## config.mk

```make
export PLATFORM = ihp-sg13g2
export DESIGN_NAME = spsram_arb2
export DESIGN_NICKNAME = d
export VERILOG_FILES = /design/src/rtl/spsram_arb2.sv
export SDC_FILE = /design/constraint.sdc
export NUM_CORES = 1
export LEC_CHECK = 0
export ABC_AREA = 0
export ABC_CLOCK_PERIOD_IN_PS = 1060
export BUFFER_PORTS_ARGS = -buffer_cell sg13g2_buf_2
export CAP_MARGIN = 25
export CORE_UTILIZATION = 34
export DETAILED_ROUTE_END_ITERATION = 10
export PLACE_DENSITY = 0.95
export RECOVER_POWER = 50
export REMOVE_ABC_BUFFERS = 1
export SETUP_SLACK_MARGIN = 0.05
export SLEW_MARGIN = 20
export SYNTH_ARGS = -nofsm -noshare
export SYNTH_HDL_FRONTEND = slang
export SYNTH_SLANG_ARGS = --single-unit
```

## constraint.sdc

```tcl
create_clock -name clk -period 1.06 [get_ports clk]
set_clock_uncertainty 0.2 [all_clocks]
set_input_delay 0.106 -clock clk [delete_from_list [all_inputs] [get_ports clk]]
set_output_delay 0.106 -clock clk [all_outputs]
set_load 0.01 [all_outputs]
```

## src/rtl/spsram_arb2.sv

```systemverilog
// spsram_arb2 -- two-requester, zero-wait, round-robin arbiter in front of a
// single-port synchronous SRAM (spsram512x32) with a read latency of RD_LAT.
//
// Handshake: a requester holds mN_req with its we/addr/wdata. The access is
// accepted in any cycle where mN_req && mN_gnt. mN_gnt is combinational from
// the current requests, so an uncontended request is accepted in the cycle
// it appears. Dropping req before it is granted is harmless: nothing is
// queued here. A read returns as a single-cycle mN_rvalid exactly RD_LAT
// cycles after acceptance. mN_rdata is only meaningful while mN_rvalid is
// high.
//
// Parameters:
//   RD_LAT  SRAM read latency in clk cycles (1 or 2)
//   ADDR_W  word address width
//   DATA_W  data width
// Ports:
//   clk, rst                  clock, async active-low reset (0 = reset)
//   mN_req/we/addr/wdata      requester N access request (N = 0, 1)
//   mN_gnt                    requester N access accepted this cycle
//   mN_rvalid/rdata           requester N read return
//   mem_en/we/addr/din/dout   connection to the SRAM
//   busy                      at least one read is in flight
module spsram_arb2 #(
  parameter int RD_LAT = 2,
  parameter int ADDR_W = 9,
  parameter int DATA_W = 32
) (
  input  logic              clk,
  input  logic              rst,
  input  logic              m0_req,
  input  logic              m0_we,
  input  logic [ADDR_W-1:0] m0_addr,
  input  logic [DATA_W-1:0] m0_wdata,
  output logic              m0_gnt,
  output logic              m0_rvalid,
  output logic [DATA_W-1:0] m0_rdata,
  input  logic              m1_req,
  input  logic              m1_we,
  input  logic [ADDR_W-1:0] m1_addr,
  input  logic [DATA_W-1:0] m1_wdata,
  output logic              m1_gnt,
  output logic              m1_rvalid,
  output logic [DATA_W-1:0] m1_rdata,
  output logic              mem_en,
  output logic              mem_we,
  output logic [ADDR_W-1:0] mem_addr,
  output logic [DATA_W-1:0] mem_din,
  input  logic [DATA_W-1:0] mem_dout,
  output logic              busy
);

  // Most recently granted requester; 1 after reset so m0 wins the first tie.
  logic              last_id;
  // Read-return pipeline: stage i holds a read accepted i+1 cycles ago.
  logic [RD_LAT-1:0] pipe_v;
  logic [RD_LAT-1:0] pipe_id;

  logic              acc;
  logic              acc_id;
  logic              acc_rd;

  // Arbitration. Under contention the requester that did not win last time
  // wins now. All grants are forced low while in reset.
  always_comb begin
    m0_gnt = 1'b0;
    m1_gnt = 1'b0;
    if (rst) begin
      if (m0_req && m1_req) begin
        m0_gnt = last_id;
        m1_gnt = ~last_id;
      end else begin
        m0_gnt = m0_req;
        m1_gnt = m1_req;
      end
    end
  end

  assign acc    = m0_gnt | m1_gnt;
  assign acc_id = m1_gnt;

  // SRAM command mux; all-zero when idle.
  always_comb begin
    mem_en   = 1'b0;
    mem_we   = 1'b0;
    mem_addr = '0;
    mem_din  = '0;
    if (m0_gnt) begin
      mem_en   = 1'b1;
      mem_we   = m0_we;
      mem_addr = m0_addr;
      mem_din  = m0_wdata;
    end else if (m1_gnt) begin
      mem_en   = 1'b1;
      mem_we   = m1_we;
      mem_addr = m1_addr;
      mem_din  = m1_wdata;
    end
  end

  assign acc_rd = acc & ~mem_we;

  // Reset discards any reads in flight, so no stale rvalid can follow it.
  always_ff @(posedge clk or negedge rst) begin
    if (!rst) begin
      last_id <= 1'b1;
      pipe_v  <= '0;
      pipe_id <= '0;
    end else begin
      if (acc) last_id <= acc_id;
      pipe_v[0]  <= acc_rd;
      pipe_id[0] <= acc_id;
      for (int i = 1; i < RD_LAT; i++) begin
        pipe_v[i]  <= pipe_v[i-1];
        pipe_id[i] <= pipe_id[i-1];
      end
    end
  end

  // The last stage lines up with the SRAM output; only one read per cycle can
  // sit there, so the two rvalids are mutually exclusive by construction.
  assign m0_rvalid = rst & pipe_v[RD_LAT-1] & ~pipe_id[RD_LAT-1];
  assign m1_rvalid = rst & pipe_v[RD_LAT-1] &  pipe_id[RD_LAT-1];
  assign m0_rdata  = rst ? mem_dout : '0;
  assign m1_rdata  = rst ? mem_dout : '0;
  assign busy      = rst & (|pipe_v);

endmodule

```

==> summary.md, run 1 <==
| Metric | Value |
|---|---|
| Post-synthesis cell area | `2530 um2` |
| Power density cells | `approximately 270 nW/um2` |
| Clk buf depth | `2` |
| CTS H-Tree Depth | `1` |
| Leak | `between 150 and 200 nW` |
| Detail Placement HPWL | `10900 um` |
| I/O Buffers | `231` |
| Max-cap violations | `0` |
| Largest net degree at the start of global routing | `9` |
| Reg2reg path depth | `4` |
| Wirelength per Cell | `25.9 um` |
| Share of cells above drive strength 1 | `0.504` |
| WP data arrival | `approximately 0.92 ns` |
| Power share of the sequential group | `0.218` |
| Slew @ Worst Pin | `0.165 ns` |
| First-pass GRT wire length | `17100 um` |
| 1st-pass router iterations | `4` |
| NetSw | `0.000454 W` |
| IO Count | `~230` |
| Final #Nets | `599` |
| Final core occ | `0.675` |
| GP Congestion | `0.610` |
| Yosys reg bits | `5` |
| Antenna cells | `0` |
| GR Util All Layers | `0.103` |
| Internal power | `0.000853 W` |
| Core Rows | `22` |
| Routed via count | `2463` |
| PnR worst setup slack | `-0.166 ns` |
| Grt ovf | `0` |
| Vias in the first global route | `2452` |
| Worst setup SP type | `register` |
| Unrepaired setup endpoints after global routing | `true` |
| Worst Hold Launch | `pipe_v[0]` |
| CTS tree | `done` |
| Final Hold Fails | `0` |
| CTS Buf Count | `3` |
| Clock sink total | `5` |
| # setup viols final | `44` |
| Final Max Slew Viols | `0` |
| Routed vias/inst | `5.15` |
| Worst EP required | `0.75 ns` |
| CP Max Fanout | `4` |
| Switching portion of total power | `0.347` |
| Reg2reg end | `pipe_v[0]` |
| Worst VDD drop | `2.40 mV` |
| Slew margin rel. | `0.934` |
| Tapcells | `0` |
| Worst hold path endpoint | `pipe_v[1]` |
| Total Routed Length | `12400 um` |
| Reg area | `247 um2` |
| Synth-to-layout area growth | `90.6%` |
| Clock share of power | `0.122` |
| YS warnings | `1` |
| CORE AREA | `approximately 7100 um2` |
| Die height | `121 um` |
| DP Worst Slack | `-0.0541 ns` |
| Worst reg2reg setup slack | `0.05 ns` |
| Reg-to-Reg Start | `last_id` |
| Register area share after synthesis | `0.0968` |
| Outcome | `finished with violations` |
| Initial drt markers | `153` |
| Post-Synthesis Cells | `244` |
| Worst Hold Depth | `0` |
| Max-fanout violation count | `0` |
| Initial antenna violation count | `0` |
| Fill cells | `410` |
| CTS clk-pin slew, worst paths | `0.03 ns` |
| Comb pwr share | `0.660` |
| Area of the multi-input gates | `1570 um2` |
| Max frequency | `815 MHz` |
| Initial Util | `0.354` |
| Period utilisation layout | `1.16` |
| Chip width | `121 um` |
| Syn Area/Cell | `10.4 um2` |
| Fin crit period | `1.23 ns` |
| Post-route DRC | `0` |
| Overall power | `0.00131 W` |
| Synth cell types | `17` |
| Worst hold path type | `reg2reg` |
| Clock latency on the worst-skew pair | `0.16 ns` |
| CP Capture Type | `output pin` |
| Final ANT Viol Nets | `0` |
| Clk root buf | `buf_4` |
| Setup CP Type | `reg2out` |
| Failing checks | `negative setup slack` |
| DIE AREA | `~15000 um2` |
kinds of logic (layout without fill, tap and decap cells):
kind of cell,after synthesis,count (layout),synth area share
AOI/OAI and AO/OA,47,47,0.169
buffers and inverters,67,301,0.284
DFF,5,5,0.0968
and+or+nand+nor,125,125,0.451
per-stage QoR:
stage	TNS [ns]	hold WS [ns]	cell area [um2]	instances
after global placement	0	-0.0138	4660	467
final	-6.20	0.00851	4820	478
after CTS	-6.25	0.0101	4830	477
after global routing	-10.16	0.0164	4820	478
after detailed placement	-0.404	-0.00963	4660	467
after floorplan	-37.20	-0.0164	1840	183
flip-flops by register name (all words and copies together) (netlist names):
signal	count
last_id	1
pipe_v	2
pipe_id	2
final cells by class:
cell class	count	share of cell area
sequential	5	0.0512
timing repair buffer	291	0.606
clock buffer	3	0.00903
inverter	6	0.00677
multi-input combinational	172	0.326
clock inverter	1	0.00113
power groups by stage:
stage	registers [W]	logic [W]	clock network [W]
finish	0.000285	0.000863	0.000160
global route	0.000285	0.000929	0.000177
CTS	0.000285	0.000862	0.000163
detailed placement	0.000285	0.000827	0
global placement	0.000283	0.000807	0
floorplan	0.000284	0.000233	0
layer usage:
layer   track usage  vias to the layer above  wire length [um]
Metal2        0.269                     1104              6660
Metal5            0                        -                 0
Metal4      0.00291                        0               388
Metal3        0.153                       71              5340
Metal1            -                     1288                 -
worst max path at each step:
stage	startpoint	endpoint	slack (ns)	cells past startpoint
finish	last_id	mem_addr[3]	-0.17	5
global route	last_id	mem_din[3]	-0.26	5
CTS	last_id	mem_din[17]	-0.17	5
detailed placement	m0_req	mem_din[23]	-0.05	7
global placement	m1_req	mem_din[9]	0.001	7
floorplan	last_id	pipe_id[0]	-0.88	2
timing repair:
item,CTS,global route
pin swaps,32,14
setup buffers,3,1
hold endpoints to repair,2,0
resized for setup,9,6
hold buffers,3,0
setup endpoints to repair,59,60
synth_stat cells:
cell type,count,share of area
a21oi_1,1,0.0036
and2_1,32,0.11
and3_1,2,0.010
buf_1,32,0.092
buf_2,14,0.050
buf_4,3,0.017
buf_8,12,0.11
dfrbpq_1,5,0.097
inv_1,6,0.013
nand2_1,43,0.12
nand2b_1,1,0.0036
nand3_1,1,0.0036
nand4_1,43,0.19
nor2_1,1,0.0029
nor2b_1,1,0.0036
nor3_1,1,0.0036
o21ai_1,46,0.16
critical path: stages, from the launching register on:
cell,delay [ns]
dfrbpq_2,0.19
o21ai_1,0.14
buf_2,0.16
buf_2,0.11
o21ai_1,0.07
buf_2,0.09
cells in the final DEF (no fill, tap or decap):
| cell type | n |
|---|---|
| inv_1 | 7 |
| and2_2 | 1 |
| nand3_1 | 1 |
| and2_1 | 31 |
| buf_2 | 211 |
| buf_16 | 2 |
| nand2_2 | 1 |
| dfrbpq_2 | 1 |
| nor2_1 | 1 |
| o21ai_1 | 46 |
| nor3_1 | 1 |
| nand2_1 | 42 |
| buf_8 | 18 |
| nand2b_1 | 1 |
| dfrbpq_1 | 4 |
| buf_4 | 7 |
| a21oi_1 | 1 |
| and3_1 | 2 |
| nand4_1 | 43 |
| dlygate4sd3_1 | 3 |
| nor2b_1 | 1 |
| buf_1 | 53 |
(Power assumes the default switching activity.)
==> run 2, diff against run 1 <==
Settings changed: BUFFER_PORTS_ARGS -buffer_cell sg13g2_buf_2 to -buffer_cell sg13g2_buf_1.
==> run 2 against run 1 <==
Compared with the run above:
- core utilization decreased by 2.3 points
- non-clock buffer count increased by 10
- maximum frequency decreased by 0.75%
- largest cell class unchanged
- the flow still finishes with violations (negative setup slack)
- critical path type unchanged
- largest power group unchanged
==> summary.md, run 2 (synthesis results as in run 1) <==
| Metric | Value |
|---|---|
| Clk root buf | `buf_4` |
| Total Routed Length | `12200 um (-1.7%)` |
| Metal2 Routed Length | `6650 um (-0.17%)` |
| Clk buf depth | `2 (unchanged)` |
| Setup CP Type | `reg2out` |
| PnR worst setup slack | `-0.176 ns (-0.00926 ns)` |
| Post-route DRC | `0 (unchanged)` |
| Max frequency | `809 MHz (-0.75%)` |
| CTS tree | `done` |
| Clock sink total | `5 (unchanged)` |
| Chip width | `121 um (unchanged)` |
| Final core occ | `0.651 (-0.0234)` |
| GP Congestion | `0.618 (+1.4%)` |
| Leak | `191 nW (+2.8%)` |
| Max-cap violations | `0 (unchanged)` |
| Failing checks | `negative setup slack` |
| Worst EP required | `0.75 ns (about the same)` |
| Final ANT Viol Nets | `0 (unchanged)` |
| Max-fanout violation count | `0 (unchanged)` |
| Share of cells above drive strength 1 | `0.193 (-0.312)` |
| Slew @ Worst Pin | `0.187 ns (+0.0224 ns)` |
| CP Max Fanout | `7 (+3)` |
| Initial drt markers | `166 (+8.5%)` |
| Worst VDD drop | `1.74 mV (-28%)` |
| Commonest non-fill, non-tap cell in the layout | `buf_1` |
| Core Rows | `22 (unchanged)` |
| Routed vias/inst | `5.14 (-0.18%)` |
| Clock latency on the worst-skew pair | `0.16 ns (about the same)` |
| Final Hold Fails | `0 (unchanged)` |
| # setup viols final | `74 (+68%)` |
| Tapcells | `0 (unchanged)` |
| Worst hold path type | `reg2reg` |
| Antenna cells | `0 (unchanged)` |
| DIE AREA | `14700 um2 (unchanged)` |
| Wirelength per Cell | `24.9 um (-3.8%)` |
| Grt ovf | `0 (unchanged)` |
| Placed inst area | `4280 um2 (-8.2%)` |
| Highest-count cells in the layout ignoring fill and taps | `211 x buf_1, 61 x buf_2, 46 x o21ai_1` |
| I/O Buffers | `231 (unchanged)` |
| Worst setup SP type | `register` |
| Top flop regs | `pipe_id: 2 flops, pipe_v: 2 flops, last_id: 1 flops` |
| DR WL Metal4 | `304 um (-22%)` |
| Detail Placement HPWL | `10600 um (-3.4%)` |
| Overall power | `0.00128 W (-2.2%)` |
| Final #Nets | `609 (+1.7%)` |
| GR Util All Layers | `0.102 (-0.000423)` |
| Routed wl Metal3 | `5220 um (-2.3%)` |
| Largest net degree at the start of global routing | `9 (unchanged)` |
| Setup TNS | `-7.84 ns (-1.64 ns)` |
| Synth-to-layout area growth | `84.0%` |
| Unrepaired setup endpoints after global routing | `true` |
| Die height | `121 um (unchanged)` |
| Final Cell Area | `4650 um2 (-3.5%)` |
| Initial antenna violation count | `0 (unchanged)` |
| Slew margin rel. | `0.925 (-0.00895)` |
| Final Max Slew Viols | `0 (unchanged)` |
| Power density cells | `275 nW/um2 (+1.3%)` |
| CTS clk-pin slew, worst paths | `0.03 ns (about the same)` |
| Period utilisation layout | `1.17 (+0.00874)` |
| CP Capture Type | `output pin` |
| Vias in the first global route | `2436 (-0.65%)` |
| Initial Util | `0.354 (unchanged)` |
| 1st-pass router iterations | `4 (unchanged)` |
| Routed via count | `2510 (+1.9%)` |
| Outcome | `finished with violations` |
| CORE AREA | `7150 um2 (unchanged)` |
| Top layer in use | `Metal4` |
| Hold WS | `0.0113 ns (+0.00276 ns)` |
| IO Count | `232 (unchanged)` |
| First-pass GRT wire length | `17000 um (-0.55%)` |
| Fin crit period | `1.24 ns (+0.00926 ns)` |
| CTS Buf Count | `3 (unchanged)` |
| CTS H-Tree Depth | `1 (unchanged)` |
| WP data arrival | `0.93 ns (about the same)` |
run 2: cell count changes in the layout (fill, tap and decap cells not counted), sizes merged:
cell / before / now
buf: 291 / 301
run 2: where the power goes:
part,switching [W],internal (W)
Combinational,0.000394,0.000437
Clock,0.0000568,0.000106
Sequential,0.00000790,0.000278
run 2: final cells by class:
type	count	area [um2]
inverter	6	32.7
sequential	5	247
multi-input combinational	172	1580
fill	400	2490
clock buffer	3	43.5
timing repair buffer	301	2750
clock inverter	1	5.44
run 2: through the flow:
| step | std cells | worst slack (ns) |
|---|---|---|
| 3_3_place_gp | 476 | -0.0323 |
| 4_1_cts | 487 | -0.179 |
| 5_1_grt | 488 | -0.244 |
| 6_report | 488 | -0.176 |
| 2_1_floorplan | 183 | -0.877 |
| 3_5_place_dp | 476 | -0.0548 |
run 2: path summary, 6_finish.rpt:
kind                                start         end  slack, ns  cells past startpoint
worst max-delay path              last_id  mem_din[0]      -0.18                      5
worst min-delay path            pipe_v[0]   pipe_v[1]       0.01                      0
worst max register to register    last_id   pipe_v[0]       0.03                      5
worst min register to register  pipe_v[0]   pipe_v[1]       0.01                      0
max in group asynchronous             rst  pipe_id[0]       0.25                      4
min in group asynchronous             rst     last_id       0.38                      4
run 2: repair_timing:
| item | CTS | global route |
|---|---|---|
| hold buffers | 3 | 0 |
| resized for setup | 58 | 19 |
| endpoints found under the setup margin | 75 | 60 |
| pin swaps | 35 | 6 |
| setup buffers | 4 | 1 |
| hold endpoints to repair | 2 | 0 |
run 2: metal layers:
metal   up-vias  GRT usage
Metal1     1307          -
Metal2     1139      0.273
Metal5        -          0
Metal3       64      0.151
Metal4        0          0
run 2: worst max-delay path, cell delays in order (launching register included):
cell and delay, ns:
dfrbpq_2 0.19, o21ai_1 0.13, buf_4 0.17, buf_2 0.10
o21ai_1 0.07, buf_1 0.10
==> run 3, diff against run 2 <==
Settings changed: CORE_ASPECT_RATIO from default to 1.1.
==> run 3 against run 2 <==
Compared with the run above:
- the flow still finishes with violations (negative setup slack)
- setup slack gained 0.026 ns
- final area shrank 0.31%
- core utilization grew 0.26 points
- register-to-register slack gained 0.08 ns
- clock power shrank 3%
- count of clock-buffer cells in the layout is the same
- sequential power is essentially flat
- critical endpoint is now mem_din[19]
- largest power group unchanged
==> summary.md, run 3 (synthesis results as in run 1) <==
| Metric | Value |
|---|---|
| Final Hold Fails | `0 (unchanged)` |
| Clk buf depth | `2 (unchanged)` |
| Final ANT Viol Nets | `0 (unchanged)` |
| Commonest non-fill, non-tap cell in the layout | `buf_1` |
| Initial drt markers | `290 (+75%)` |
| Antenna cells | `0 (unchanged)` |
| Outcome | `finished with violations` |
| Wirelength per Cell | `26.9 um (+7.7%)` |
| Max frequency | `826 MHz (+2.1%)` |
| CTS tree | `done` |
| Max-cap violations | `0 (unchanged)` |
| IO Count | `232 (unchanged)` |
| Synth-to-layout area growth | `83.4%` |
| CTS Buf Count | `3 (unchanged)` |
| CP Capture Type | `output pin` |
| Initial Util | `0.357 (+0.00253)` |
| Routed via count | `2622 (+4.5%)` |
| Clock latency on the worst-skew pair | `0.16 ns (about the same)` |
| Fill cells | `395 (-1.3%)` |
| Max-fanout violation count | `0 (unchanged)` |
| CTS H-Tree Depth | `1 (unchanged)` |
| DP Worst Slack | `-0.0679 ns (-0.0131 ns)` |
| CORE AREA | `7090 um2 (-0.71%)` |
| Failing checks | `negative setup slack` |
| Worst setup SP type | `register` |
| GR Util All Layers | `0.116 (+0.0135)` |
| Top flop regs | `pipe_id: 2 flops, pipe_v: 2 flops, last_id: 1 flops` |
| Chip width | `117 um (-3.3%)` |
| Fin crit period | `1.21 ns (-0.0256 ns)` |
| Clk root buf | `buf_4` |
| CP Max Fanout | `8 (+1)` |
| Unrepaired setup endpoints after global routing | `true` |
| WP data arrival | `0.90 ns (-0.03 ns)` |
| Slew @ Worst Pin | `0.159 ns (-0.0284 ns)` |
| Slew margin rel. | `0.937 (+0.0113)` |
| Tapcells | `0 (unchanged)` |
| Vias in the first global route | `2482 (+1.9%)` |
| I/O Buffers | `231 (unchanged)` |
| Setup TNS | `-6.25 ns (+1.59 ns)` |
| Final Max Slew Viols | `0 (unchanged)` |
| Grt ovf | `0 (unchanged)` |
| Detail Placement HPWL | `11300 um (+7.2%)` |
| Die height | `125 um (+3.5%)` |
| Routed vias/inst | `5.40 (+4.9%)` |
| Highest-count cells in the layout ignoring fill and taps | `212 x buf_1, 58 x buf_2, 46 x o21ai_1` |
| Worst EP required | `0.75 ns (about the same)` |
| CTS clk-pin slew, worst paths | `0.03 ns (about the same)` |
| Final #Nets | `607 (-0.33%)` |
| Total Routed Length | `13100 um (+7.3%)` |
| GP Congestion | `0.664 (+7.4%)` |
| Leak | `191 nW (-0.38%)` |
| Initial antenna violation count | `0 (unchanged)` |
| Setup CP Type | `reg2out` |
| DIE AREA | `14700 um2 (about the same)` |
| First-pass GRT wire length | `19000 um (+11%)` |
| Period utilisation layout | `1.14 (-0.0241)` |
| Post-route DRC | `0 (unchanged)` |
| Power density cells | `277 nW/um2 (+0.72%)` |
| Largest net degree at the start of global routing | `9 (unchanged)` |
| Layout Cells excl Fill | `486 (-0.41%)` |
| # setup viols final | `83 (+12%)` |
| 1st-pass router iterations | `4 (unchanged)` |
| PnR worst setup slack | `-0.150 ns (+0.0256 ns)` |
| Post-Place Cells | `472 (-0.84%)` |
| Share of cells above drive strength 1 | `0.187 (-0.00538)` |
| Clock sink total | `5 (unchanged)` |
| Worst VDD drop | `2.55 mV (+47%)` |
| Worst hold path type | `reg2reg` |
| Core Rows | `23 (+4.5%)` |
## run 3: metrics by stage
step / cell area, um2 / utilization / hold slack (ns) / total power [W]
global placement: 4260 / 0.601 / -0.0110 / 0.000979
finish: 4640 / 0.654 / 0.000992 / 0.00128
detailed placement: 4260 / 0.601 / -0.00340 / 0.00101
global route: 4640 / 0.654 / 0.00314 / 0.00137
CTS: 4580 / 0.646 / 0.00163 / 0.00126
floorplan: 1840 / - / -0.0164 / 0.000516
## run 3: layout make-up
type | instances | area [um2] | area share
Clock buffer | 3 | 43.5 | 0.00939
Clock inverter | 1 | 5.44 | 0.00117
Inverter | 6 | 32.7 | 0.00704
Multi-Input combinational cell | 172 | 1570 | 0.339
Sequential cell | 5 | 247 | 0.0532
Timing Repair Buffer | 299 | 2740 | 0.590
## run 3: timing repair
| action | CTS | global route |
|---|---|---|
| hold buffers | 2 | 0 |
| hold endpoints to repair | 1 | 0 |
| gates cloned | 0 | 0 |
| setup buffers | 4 | 4 |
| setup endpoints to repair | 86 | 63 |
| resized for setup | 62 | 9 |
| pin swaps | 50 | 7 |
## run 3: critical path: stages, from the launching register on
cell	delay [ns]
dfrbpq_2	0.19
o21ai_1	0.11
buf_4	0.17
buf_8	0.10
o21ai_1	0.07
buf_2	0.10
## run 3: final timing paths
path	start	cells past startpoint	end	slack [ns]
min	pipe_id[0]	0	pipe_id[1]	0.001
max reg2reg	last_id	4	pipe_v[0]	0.11
max	last_id	5	mem_din[19]	-0.15
min reg2reg	pipe_id[0]	0	pipe_id[1]	0.001
min in group asynchronous	rst	2	last_id	0.18
max in group asynchronous	rst	3	pipe_id[0]	0.32
## run 3: power by group
group          switching [W]  total [W]  internal (W)
clock              0.0000525   0.000158      0.000106
combinational       0.000407   0.000839      0.000432
sequential        0.00000825   0.000286      0.000278
total               0.000468    0.00128      0.000816
## run 3: routing by layer
layer / wire [um] / GRT usage / vias up
Metal3: 6220 / 0.184 / 138
Metal5: 0 / 0 / -
Metal1: - / - / 1300
Metal4: 805 / 0.0111 / 2
Metal2: 6030 / 0.284 / 1182
